<file path="config.mk">
export PLATFORM = ihp-sg13g2
export DESIGN_NAME = if_fetch_unit
export DESIGN_NICKNAME = d
export VERILOG_FILES = /design/src/rtl/if_fetch_unit_pkg.sv /design/src/rtl/if_fetch_unit.sv
export SDC_FILE = /design/constraint.sdc
export NUM_CORES = 1
export LEC_CHECK = 0
export BUFFER_PORTS_ARGS = -buffer_cell sg13g2_buf_2
export CELL_PAD_IN_SITES_DETAIL_PLACEMENT = 0
export CELL_PAD_IN_SITES_GLOBAL_PLACEMENT = 1
export CORE_MARGIN = 20
export CORE_UTILIZATION = 40
export DETAILED_ROUTE_END_ITERATION = 8
export PLACE_DENSITY_LB_ADDON = 0.1
export RECOVER_POWER = 100
export SLEW_MARGIN = 0
export SYNTH_ARGS = -nofsm -noshare
export SYNTH_HDL_FRONTEND = slang
export SYNTH_SLANG_ARGS = --single-unit
</file>
<file path="constraint.sdc">
create_clock -name clk -period 1.5 [get_ports clk]
set_input_delay 0.225 -clock clk [delete_from_list [all_inputs] [get_ports clk]]
set_output_delay 0.225 -clock clk [all_outputs]
set_load 0.005 [all_outputs]
</file>
<file path="src/rtl/if_fetch_unit_pkg.sv">
// Shared IF-stage definitions: fetch FSM encoding, pipeline constants and
// the alignment helper used on redirect targets.
package if_fetch_unit_pkg;

   typedef enum logic [1:0] {
      S_IDLE = 2'd0,
      S_REQ  = 2'd1,
      S_WAIT = 2'd2,
      S_HOLD = 2'd3
   } fetch_state_e;

   localparam logic [31:0] NOP_INSTR        = 32'h0000_0000;
   localparam logic [31:0] PC_STEP          = 32'd4;
   localparam logic [31:0] DEFAULT_RESET_PC = 32'h0000_0000;

   function automatic logic [31:0] word_align(input logic [31:0] addr);
      return addr & ~32'h0000_0003;
   endfunction

endpackage

</file>
<file path="src/rtl/if_fetch_unit.sv">
// IF-stage fetch engine: owns the PC, keeps at most one instruction-memory
// request in flight and drives the IF/ID register inputs.
module if_fetch_unit
   import if_fetch_unit_pkg::*;
#(
   parameter logic [31:0] RESET_PC = DEFAULT_RESET_PC
) (
   input  logic        clk,
   input  logic        reset,
   input  logic        stall,
   input  logic        redirect,
   input  logic [31:0] redirect_pc,
   output logic        imem_req_valid,
   input  logic        imem_req_ready,
   output logic [31:0] imem_addr,
   input  logic        imem_rsp_valid,
   input  logic [31:0] imem_rsp_data,
   output logic        ifid_wr_en,
   output logic        ifid_flush,
   output logic [31:0] ifid_instr,
   output logic [31:0] ifid_pc_next
);

   fetch_state_e state_q, state_d;
   logic [31:0]  pc_q, pc_d;
   logic [31:0]  hold_q, hold_d;
   logic         kill_q, kill_d;
   logic [31:0]  pc_inc;
   logic [31:0]  redirect_tgt;
   logic         deliver;
   logic [31:0]  deliver_word;

   assign pc_inc       = pc_q + PC_STEP;
   assign redirect_tgt = word_align(redirect_pc);

   always_ff @(posedge clk or negedge reset) begin
      if (!reset) begin
         state_q <= S_IDLE;
         pc_q    <= RESET_PC;
         kill_q  <= 1'b0;
         hold_q  <= '0;
      end else begin
         state_q <= state_d;
         pc_q    <= pc_d;
         kill_q  <= kill_d;
         hold_q  <= hold_d;
      end
   end

   always_comb begin
      state_d = state_q;
      pc_d    = pc_q;
      kill_d  = kill_q;
      hold_d  = hold_q;
      case (state_q)
         S_IDLE: state_d = S_REQ;
         S_REQ: begin
            if (redirect) pc_d = redirect_tgt;
            if (imem_req_ready) begin
               state_d = S_WAIT;
               // request already left with the old PC; its response is wrong-path
               if (redirect) kill_d = 1'b1;
            end
         end
         S_WAIT: begin
            if (imem_rsp_valid && (kill_q || redirect)) begin
               kill_d  = 1'b0;
               state_d = S_REQ;
               if (redirect) pc_d = redirect_tgt;
            end else if (redirect) begin
               pc_d   = redirect_tgt;
               kill_d = 1'b1;
            end else if (imem_rsp_valid) begin
               if (stall) begin
                  hold_d  = imem_rsp_data;
                  state_d = S_HOLD;
               end else begin
                  pc_d    = pc_inc;
                  state_d = S_REQ;
               end
            end
         end
         S_HOLD: begin
            if (redirect) begin
               pc_d    = redirect_tgt;
               hold_d  = '0;
               state_d = S_REQ;
            end else if (!stall) begin
               pc_d    = pc_inc;
               state_d = S_REQ;
            end
         end
         default: state_d = S_IDLE;
      endcase
   end

   always_comb begin
      deliver      = 1'b0;
      deliver_word = NOP_INSTR;
      if (state_q == S_WAIT && imem_rsp_valid && !kill_q && !redirect && !stall) begin
         deliver      = 1'b1;
         deliver_word = imem_rsp_data;
      end else if (state_q == S_HOLD && !stall && !redirect) begin
         deliver      = 1'b1;
         deliver_word = hold_q;
      end

      imem_req_valid = (state_q == S_REQ);
      imem_addr      = (state_q == S_REQ) ? pc_q : '0;

      if (state_q == S_IDLE) begin
         ifid_wr_en = 1'b0;
         ifid_flush = 1'b0;
      end else if (redirect) begin
         ifid_wr_en = 1'b1;
         ifid_flush = 1'b1;
      end else if (stall) begin
         ifid_wr_en = 1'b0;
         ifid_flush = 1'b0;
      end else if (deliver) begin
         ifid_wr_en = 1'b1;
         ifid_flush = 1'b0;
      end else begin
         ifid_wr_en = 1'b1;
         ifid_flush = 1'b1;
      end

      ifid_instr   = deliver ? deliver_word : NOP_INSTR;
      ifid_pc_next = deliver ? pc_inc : '0;
   end

endmodule

</file>
==> results of run 1 <==
[where the power goes]
part	total (uW)	switching [uW]	internal [uW]
registers	3340	229	3110
logic	2580	1450	1130
clock network	2290	668	1620
total	8210	2350	5860
[registers in the layout, summed over array words and instances, names as in the netlist]
name / flops
hold_q: 32
kill_q: 1
pc_q: 32
state_q: 2
[cell families after synthesis]
logic type,count (synthesis)
AOI/OAI and AO/OA,144
xor gates and xnor gates,28
buffers and inverters,159
DFF,67
muxes,3
and+or+nand+nor,237
[worst min-delay path, stage by stage]
cell and delay [ns]:
sg13g2_buf_2 0.06, sg13g2_a22oi_1 0.06, sg13g2_inv_1 0.03
[through the flow]
stage | hold WS [ns] | utilization [%]
after global routing | 0.0833 | 56.1
final | 0.113 | 56.1
after detailed placement | 0.280 | 49.6
after global placement | 0.276 | 49.6
after CTS | 0.0884 | 55.2
after floorplan | 0.263 | -
[cells in the final DEF, fill, tap and decap left out, drive strengths merged, types with 12 or more instances in the layout]
master / instances
buf: 361
inv: 94
a22oi: 82
dfrbpq: 67
nor2: 52
and2: 46
o21ai: 42
nand3: 31
nand2: 29
nand4: 23
xnor2: 19
a21oi: 15
nor4: 12
[area by class of cell]
cell class / count / area [um^2] / share of cell area, %
multi-input combinational: 412 / 4200 / 35.6
sequential: 67 / 3290 / 27.9
timing repair buffer: 344 / 3050 / 25.8
clock buffer: 17 / 749 / 6.35
inverter: 81 / 441 / 3.74
clock inverter: 13 / 70.8 / 0.600
[Yosys cell counts (5+ instances only)]
cell              n  area (um^2)
sg13g2_nand4_1   23          250
sg13g2_buf_8      8          189
sg13g2_dfrbpq_1  67         3280
sg13g2_nor2_1    52          377
sg13g2_nor2b_1    9         81.6
sg13g2_o21ai_1   42          381
sg13g2_nand2b_1   6         54.4
sg13g2_or4_1      5         72.6
sg13g2_xnor2_1   19          276
sg13g2_buf_2     18          163
sg13g2_xor2_1     9          131
sg13g2_nand3_1   31          281
sg13g2_and3_1     6         76.2
sg13g2_buf_1     49          356
sg13g2_nor4_1     7         76.2
sg13g2_nor3_1     6         54.4
sg13g2_and2_1    46          417
sg13g2_a22oi_1   82          890
sg13g2_and4_1     5         72.6
sg13g2_a21oi_1   15          136
sg13g2_inv_1     81          441
sg13g2_nor4_2     5          109
sg13g2_nand2_1   29          210
[what timing repair did]
action,4_1_cts,5_1_grt
setup buffers,32,27
setup endpoints to repair,75,77
pin swaps,31,20
resized for setup,28,28
[metal layers]
| layer | up-vias | global-route usage [%] |
|---|---|---|
| Metal2 | 2416 | 22.4 |
| Metal3 | 179 | 13.9 |
| Metal4 | 2 | 0.156 |
| Metal1 | 2799 | - |
| Metal5 | - | 0 |
[worst paths after layout]
check,from,end,slack [ns],cells after the start
max in group asynchronous,reset,hold_q[23],0.79,3
worst min-delay path,imem_rsp_data[20],hold_q[20],0.11,3
worst max register to register,state_q[1],pc_q[25],0.08,7
min in group asynchronous,reset,pc_q[26],0.18,1
worst min register to register,pc_q[1],pc_q[1],0.29,1
worst max-delay path,pc_q[8],ifid_pc_next[30],-0.21,9
==> reports/qor.log, run 1 <==
qor: placed_design.preCtsSetupSlack -0.00878 ns
qor: drt.metal4WireLength 872 um
qor: clocking.cts_tree done
qor: die.design.die.area 0.0349 mm^2
qor: layout.drive_gt1_share 25.9%
qor: critical_path.path_delay_family simple AND/OR/NAND/NOR gates
qor: outcome.failed_checks fanout limit, setup timing
qor: sta.setup_violations 37
qor: drt.route.top_layer_used Metal5
qor: layout.design_area 0.0118 mm^2
qor: clocking.cts.path.max_buffers 2
qor: drt.wire_per_inst 25.4 um
qor: yosys.synth_compound_gate_area_share 17.1%
qor: drt.antenna_left 0
qor: grt.grt_pass1_wl 35.4 mm
qor: critical_path.worst-path-buf-inv 4
qor: hold_path.class_of_the_tightest_hold_or_removal_check in -> reg
qor: die.design.portCount 169
qor: sta.fin_setup_tns -2.77 ns
qor: critical_path.crit_chain buf_1, buf_2, and4_1, nand3_1, buf_2, nor4_1, xnor2_1, nor2_1, buf_2
qor: flow_run.max_cap_viol_count 0
qor: sta.rsz0062_at_grt yes
qor: sta.final_max_slew_viol_count 0
qor: placed_design.dp_cells 854
qor: grt.total_global_routing_track_utilization 8.87%
qor: clocking.clkTransAtPathRegs 0.03 ns
qor: die.floorplan.rows 38
qor: grt.grt_remaining_overflow 0
qor: sta.timing.final.ws_setup -0.211 ns
qor: yosys.synth_top_flop_cell sg13g2_dfrbpq_1
qor: drt.drc_errors 0
qor: yosys.synthCells 638
qor: die.core_region_area 0.0210 mm^2
qor: placed_design.finalWeightedCongestion 0.533
qor: sta.timing_hold_violations_final 0
qor: die.die_w 187 um
qor: layout.post_layout_nonfiller_instances 934
qor: yosys.ys_seq_elements 67
qor: yosys.synth.avg_cell_area 13.5 um^2
qor: pwr.leakage 0.643 uW
qor: drt.initialDrtViolationCount 294
qor: critical_path.cpMaxStageDelayCell sg13g2_nor4_1
qor: clocking.ctsHtreeMaxLevel 4
qor: critical_path.crit_type reg -> out
qor: clocking.cts_buffers 17
qor: drt.metal3_routed_length 10.5 mm
qor: drt.post_drt_via_cell_ratio 5.78
qor: outcome.status finished with violations
qor: grt.vias_in_the_first_global_route 5,354
qor: sta.worst_relative_slew_slack 86.1%
qor: clocking.clock-sinks 67
qor: critical_path.critical_path_arrival 1.49 ns
qor: yosys.syn-cell-area 0.00863 mm^2
qor: pwr.power_per_cell_area 696 mW/mm^2
qor: sta.period_minus_slack 1.71 ns
qor: drt.drtPass1Iterations 4
qor: drt.wirelength_metal2 12.3 mm
qor: pwr.totalPowerFinal 8210 uW
qor: die.die_h 187 um
qor: yosys.synth_simple_gate_area_share 25.7%
qor: yosys.yosys_warnings 1
qor: critical_path.endpoint_kind output port
qor: layout.design.final.nets 993
qor: sta.worst_slew_pin_slew 0.349 ns
qor: yosys.synth.yosys.seq_area_share 38.0%
qor: sta.min_period_over_period 114%
qor: grt.grt_start_max_net_pins 17
qor: yosys.post_synth_xor_area_fraction 4.71%
qor: sta.clock_skew 0.0104 ns
qor: sta.drv_fanout 1
qor: pwr.worst_ir_drop_vdd 19.1 mV
qor: drt.wl 23.7 mm
qor: placed_design.dpl_cell_area 0.0104 mm^2
qor: critical_path.cp-start-kind flop
qor: die.floorplan.initialDensity 41.0%
qor: clocking.insertion_delay_to_the_later_sink_of_the_worst_skew_pair 0.30 ns
qor: critical_path.critical_path.max_stage_delay 0.22 ns
qor: critical_path.required 1.27 ns
qor: critical_path.highest_net_fanout_along_the_worst_path 3
qor: placed_design.buffer_ports.inserted 166
qor: yosys.netlist-cell-type-count 31
qor: placed_design.place.detailed.hpwl 19.1 mm
qor: drt.routed_vias 5,396
qor: yosys.dominant_combinational_cell_family_by_area_after_synthesis simple AND/OR/NAND/NOR gates
qor: layout.syn_to_final_growth 36.7%
qor: layout.antenna-diode-count 0
qor: sta.fmax 0.584 GHz
qor: clocking.hold_fix_buffer_count_after_cts 0
qor: layout.fillCellCount 1,258
qor: clocking.ctsRootBufferMaster sg13g2_buf_8
qor: grt.grt_antenna_before_repair 0
qor: critical_path.cp_common_cell sg13g2_buf_2
qor: die.tapCellCount 0
qor: yosys.syn-num-nets 708
qor: yosys.mux_share_of_post_synthesis_cell_area 0.631%
Note: power is estimated with default switching activity, not from simulation.
==> inputs of run 2 (changes only) <==
- ABC_CLOCK_PERIOD_IN_PS: unset -> 1500
- SKIP_LAST_GASP: unset -> 1
- TNS_END_PERCENT: unset -> 10
==> run 2 against run 1 <==
The run still ends with fanout limit, setup timing unresolved; largest cell class unchanged; via count shrank 2.7%; critical path type unchanged; first-iteration DRC count shrank 1.7%; sequential cell count is the same.
==> reports/qor.log, run 2 (synthesis gave the netlist of run 1 again) <==
qor: outcome.status finished with violations
qor: outcome.failed_checks fanout limit, setup timing
qor: clocking.hold_fix_buffer_count_after_cts 0
qor: critical_path.critical_path_arrival 1.50 ns
qor: layout.multi_input_gate_area 0.00417 mm^2
qor: grt.total_global_routing_track_utilization 8.77%
qor: die.design.portCount 169
qor: critical_path.cpMaxStageDelayCell sg13g2_dfrbpq_2
qor: critical_path.endpoint_kind output port
qor: critical_path.highest_net_fanout_along_the_worst_path 4
qor: sta.hold_ws 0.108 ns
qor: hold_path.class_of_the_tightest_hold_or_removal_check in -> reg
qor: layout.syn_to_final_growth 33.2%
qor: die.floorplan.initialDensity 41.0%
qor: clocking.cts_tree done
qor: grt.vias_in_the_first_global_route 5,299
qor: clocking.insertion_delay_to_the_later_sink_of_the_worst_skew_pair 0.30 ns
qor: grt.grt_antenna_before_repair 0
qor: pwr.worst_ir_drop_vdd 20.2 mV
qor: pwr.power_per_cell_area 704 mW/mm^2
qor: critical_path.crit_type reg -> out
qor: critical_path.reg2reg_slack -0.21 ns
qor: critical_path.regToRegEndpoint pc_q[24]
qor: layout.commonest_non_fill_non_tap_cells_in_the_layout 165 x sg13g2_buf_2, 145 x sg13g2_buf_1, 94 x sg13g2_inv_1
qor: layout.antenna-diode-count 0
qor: drt.routed_vias 5,250
qor: drt.initialDrtViolationCount 289
qor: die.floorplan.rows 38
qor: clocking.ctsRootBufferMaster sg13g2_buf_8
qor: grt.grt_remaining_overflow 0
qor: placed_design.finalWeightedCongestion 0.533
qor: placed_design.preCtsSetupSlack -0.00878 ns
qor: layout.post_layout_nonfiller_instances 911
qor: critical_path.cp-endpoint ifid_pc_next[28]
qor: layout.drive_gt1_share 22.3%
qor: clocking.clkTransAtPathRegs 0.03 ns
qor: clocking.ctsHtreeMaxLevel 4
qor: layout.layout_commonest_cell sg13g2_buf_2
qor: pwr.switching_power 2320 uW
qor: clocking.cts_buffers 17
qor: layout.layout.core_utilization 54.7%
qor: clocking.clock-sinks 67
qor: sta.final_max_slew_viol_count 0
qor: die.die_w 187 um
qor: clocking.cts.path.max_buffers 2
qor: drt.post_drt_via_cell_ratio 5.76
qor: layout.design_area 0.0115 mm^2
qor: layout.design.final.nets 970
qor: placed_design.place.detailed.hpwl 19.1 mm
qor: layout.reg_top3 hold_q: 32 flops, pc_q: 32 flops, state_q: 2 flops
qor: sta.timing_hold_violations_final 0
qor: drt.wire_per_inst 25.6 um
qor: drt.drtPass1Iterations 4
qor: flow_run.max_cap_viol_count 0
qor: sta.rsz0062_at_grt yes
qor: pwr.power.internal 5770 uW
qor: pwr.share_clk_of_total_power 28.3%
qor: pwr.p_seq_share 41.4%
qor: placed_design.buffer_ports.inserted 166
qor: sta.period_minus_slack 1.72 ns
qor: placed_design.dp_cells 854
qor: critical_path.regToRegStartpoint pc_q[7]
qor: layout.fillCellCount 1,273
qor: die.tapCellCount 0
qor: sta.clock_skew 0.0105 ns
qor: sta.timing.final.ws_setup -0.225 ns
qor: sta.drv_fanout 1
qor: die.die_h 187 um
qor: layout.layout.area.seq 0.00328 mm^2
qor: die.core_region_area 0.0210 mm^2
qor: placed_design.dpl_cell_area 0.0104 mm^2
qor: sta.min_period_over_period 115%
qor: drt.antenna_left 0
qor: pwr.power.share.switching 28.6%
qor: critical_path.critical_path.max_stage_delay 0.19 ns
qor: critical_path.crit_chain nand4_1, buf_4, buf_1, nor4_2, nand4_1, buf_2, xor2_1, nor2_1, buf_2
qor: die.design.die.area 0.0349 mm^2
qor: sta.worst_slew_pin_slew 0.367 ns
qor: pwr.combinational_share_of_power 30.3%
qor: sta.fmax 0.580 GHz
qor: drt.wl 23.3 mm
qor: sta.worst_relative_slew_slack 85.3%
qor: pwr.leakage 0.658 uW
qor: grt.grt_start_max_net_pins 17
qor: critical_path.timing.critical_path.from pc_q[7]
qor: critical_path.worst_r2r_path_depth 13
qor: sta.setup_violations 73
qor: critical_path.cp-start-kind flop
qor: drt.drc_errors 0
qor: critical_path.required 1.27 ns
qor: grt.grt_pass1_wl 35.0 mm
run 2: changes by cell type in the layout (fill, tap and decap cells not counted), moves of 2 or more:
cell,before,now
sg13g2_buf_2,190,165
sg13g2_buf_1,137,145
sg13g2_buf_4,8,4
sg13g2_dfrbpq_1,63,66
sg13g2_dfrbpq_2,4,1
sg13g2_buf_8,10,8
sg13g2_nor2_1,50,52
sg13g2_nor2_2,2,0
run 2: metrics by stage:
step / setup TNS (ns) / power, uW
after CTS: -11.04 / 8130
after detailed placement: -0.00878 / 5790
after global routing: -14.24 / 8520
after floorplan: 0 / 5010
final: -6.06 / 8090
after global placement: 0 / 5750
run 2: area by class of cell:
type,count,area share [%]
inverters,81,3.84
repair buffers,321,24.1
clock buffers,17,6.52
clock inverters,13,0.616
multi-input cells,412,36.3
flip-flops and latches,67,28.6
run 2: layer usage:
| layer | part of all wire, % | track usage, % | up-vias | wire (um) |
|---|---|---|---|---|
| Metal1 | - | - | 2757 | - |
| Metal2 | 52 | 22.0 | 2370 | 12100 |
| Metal3 | 45 | 13.9 | 123 | 10500 |
| Metal4 | 2.9 | 0.130 | 0 | 684 |
| Metal5 | 0 | 0 | - | 0 |
run 2: how the worst min path moves through the flow:
stage,startpoint,cells past startpoint,slack (ns),endpoint
2_1_floorplan,pc_q[0],1,0.26,pc_q[0]
3_3_place_gp,pc_q[1],1,0.28,pc_q[1]
3_5_place_dp,pc_q[1],1,0.28,pc_q[1]
4_1_cts,imem_rsp_data[20],3,0.09,hold_q[20]
5_1_grt,imem_rsp_data[15],3,0.08,hold_q[15]
6_report,imem_rsp_data[17],3,0.11,hold_q[17]
run 2: timing repair:
item                                   CTS  global route
setup endpoints to repair               75            89
pin swaps                               13             5
endpoints found under the hold margin    0             0
gates resized for setup                  3            10
setup buffers                           15            12
run 2: power by group through the flow:
stage,Clock (uW),Sequential (uW),Combinational [uW]
finish,2280,3350,2450
global route,2390,3390,2740
CTS,2310,3340,2470
detailed placement,0,3370,2420
global placement,0,3360,2400
floorplan,0,3260,1750
run 2: critical path: cells and delay by family, from the launching register on:
family	cells	cell delay, ns
xor+xnor	1	0.10
buf+inv	4	0.41
flops	1	0.19
simple gates	4	0.52
==> inputs of run 3 (changes only) <==
- SKIP_CTS_REPAIR_TIMING: unset -> 1
==> run 3 against run 2 <==
The flow still finishes with violations (fanout limit, setup timing); clock power is essentially flat; first-iteration DRC count fell by 2.1%; cell count decreased by 1.6%; worst setup slack worse by 0.0035 ns; sequential share of layout area is 0.40 points higher; hold slack gained 0.0081 ns; via count down 1.3%; critical endpoint is now ifid_pc_next[26].
==> reports/qor.log, run 3 (synthesis gave the netlist of run 1 again) <==
qor: outcome.status finished with violations
qor: outcome.failed_checks fanout limit, setup timing
qor: critical_path.endpoint_kind output port
qor: layout.commonest_non_fill_non_tap_cells_in_the_layout 168 x sg13g2_buf_2, 128 x sg13g2_buf_1, 94 x sg13g2_inv_1
qor: sta.min_period_over_period 115%
qor: grt.grt_start_max_net_pins 17
qor: sta.drv_fanout 1
qor: sta.worst_relative_slew_slack 84.2%
qor: grt.grt_remaining_overflow 0
qor: clocking.ctsHtreeMaxLevel 4
qor: placed_design.preCtsSetupSlack -0.00878 ns
qor: critical_path.reg2reg_slack 0.06 ns
qor: placed_design.dp_cells 854
qor: critical_path.critical_path_arrival 1.50 ns
qor: pwr.power_per_cell_area 710 mW/mm^2
qor: layout.layout_commonest_cell sg13g2_buf_2
qor: pwr.worst_ir_drop_vdd 24.0 mV
qor: drt.metal3_routed_length 10.4 mm
qor: critical_path.worst_r2r_path_depth 8
qor: sta.fmax 0.579 GHz
qor: grt.vias_in_the_first_global_route 5,237
qor: clocking.cts_tree done
qor: sta.rsz0062_at_grt yes
qor: sta.timing.final.ws_setup -0.228 ns
qor: drt.drtPass1Iterations 5
qor: sta.fin_setup_tns -8.96 ns
qor: grt.grt_pass1_wl 34.6 mm
qor: drt.drc_errors 0
qor: die.floorplan.initialDensity 41.0%
qor: critical_path.crit_type reg -> out
qor: clocking.cts.path.max_buffers 2
qor: layout.design.final.nets 955
qor: layout.antenna-diode-count 0
qor: pwr.totalPowerFinal 8060 uW
qor: hold_path.worstHoldStart imem_rsp_data[17]
qor: critical_path.regToRegStartpoint pc_q[11]
qor: die.floorplan.rows 38
qor: die.tapCellCount 0
qor: clocking.ctsRootBufferMaster sg13g2_buf_8
qor: placed_design.place.detailed.hpwl 19.1 mm
qor: die.design.die.area 0.0349 mm^2
qor: sta.final_max_slew_viol_count 0
qor: layout.drive_gt1_share 23.3%
qor: drt.post_drt_via_cell_ratio 5.78
qor: sta.period_minus_slack 1.73 ns
qor: grt.total_global_routing_track_utilization 8.69%
qor: drt.initialDrtViolationCount 283
qor: layout.syn_to_final_growth 31.6%
qor: clocking.insertion_delay_to_the_later_sink_of_the_worst_skew_pair 0.30 ns
qor: hold_path.timing.hold.worst_endpoint hold_q[17]
qor: drt.metal4WireLength 619 um
qor: drt.wirelength_metal2 12.0 mm
qor: drt.wire_per_inst 25.8 um
qor: clocking.cts_buffers 17
qor: critical_path.regToRegEndpoint pc_q[24]
qor: hold_path.class_of_the_tightest_hold_or_removal_check in -> reg
qor: grt.grt_antenna_before_repair 0
qor: die.die_h 187 um
qor: critical_path.required 1.27 ns
qor: die.die_w 187 um
qor: clocking.clock-sinks 67
qor: drt.antenna_left 0
qor: layout.reg_top3 hold_q: 32 flops, pc_q: 32 flops, state_q: 2 flops
qor: sta.clock_skew 0.00699 ns
qor: sta.setup_violations 75
qor: placed_design.buffer_ports.inserted 166
qor: drt.wl 23.1 mm
qor: critical_path.highest_net_fanout_along_the_worst_path 5
qor: die.core_region_area 0.0210 mm^2
qor: critical_path.cp-start-kind flop
qor: sta.worst_slew_pin_slew 0.395 ns
qor: layout.post_layout_nonfiller_instances 896
qor: die.design.portCount 169
qor: hold_path.hold_depth 3
qor: pwr.leakage 0.664 uW
qor: clocking.clkTransAtPathRegs 0.03 ns
qor: flow_run.max_cap_viol_count 0
qor: sta.timing_hold_violations_final 0
qor: drt.routed_vias 5,181
qor: placed_design.finalWeightedCongestion 0.533
## run 3: cell count changes in the layout (fill, tap and decap cells not counted), moves of 2 or more
cell	change
sg13g2_buf_8	-3
sg13g2_buf_1	-17
sg13g2_buf_2	+3
sg13g2_buf_4	+2
sg13g2_dfrbpq_1	-4
sg13g2_dfrbpq_2	+4
## run 3: where the power goes
group	switching, uW	internal (uW)	total, uW
Clock	662	1620	2280
Combinational	1390	1030	2420
Sequential	247	3120	3360
Total	2300	5770	8060
## run 3: worst max-delay path by stage
stage	from	end	slack, ns	depth (start not counted)
2_1_floorplan	pc_q[8]	ifid_pc_next[20]	0.20	8
3_3_place_gp	pc_q[7]	ifid_pc_next[28]	0.02	7
3_5_place_dp	pc_q[7]	ifid_pc_next[26]	-0.009	8
4_1_cts	pc_q[7]	ifid_pc_next[26]	-0.33	8
5_1_grt	pc_q[7]	ifid_pc_next[24]	-0.34	8
6_report	pc_q[11]	ifid_pc_next[26]	-0.23	8
## run 3: worst max-delay path, stage by stage, from the launching register on
cell	delay, ns
sg13g2_dfrbpq_1	0.20
sg13g2_nand3_1	0.24
sg13g2_nor3_2	0.16
sg13g2_buf_2	0.15
sg13g2_nand4_1	0.09
sg13g2_buf_1	0.11
sg13g2_xor2_1	0.10
sg13g2_nor2_1	0.07
sg13g2_buf_2	0.09
## run 3: metal layers
| metal | part of all wire, % | GRT usage (%) | vias up |
|---|---|---|---|
| Metal4 | 2.7 | 0.130 | 2 |
| Metal1 | - | - | 2724 |
| Metal3 | 45 | 13.8 | 108 |
| Metal2 | 52 | 21.7 | 2347 |
| Metal5 | 0.22 | 0 | - |
## run 3: cell type report
cell class | count | area [um^2]
clock inverters | 13 | 70.8
clock buffers | 17 | 749
flip-flops and latches | 67 | 3290
repair buffers | 306 | 2630
fillers | 1277 | 9670
multi-input cells | 412 | 4170
inverters | 81 | 441
## run 3: per-stage QoR
step	hold slack [ns]	area (um^2)	utilization [%]
final	0.116	11400	54.0
after global routing	0.0833	11400	54.0
after CTS	0.0884	11300	53.5
after detailed placement	0.280	10400	49.6
after global placement	0.276	10400	49.6
after floorplan	0.263	8630	-
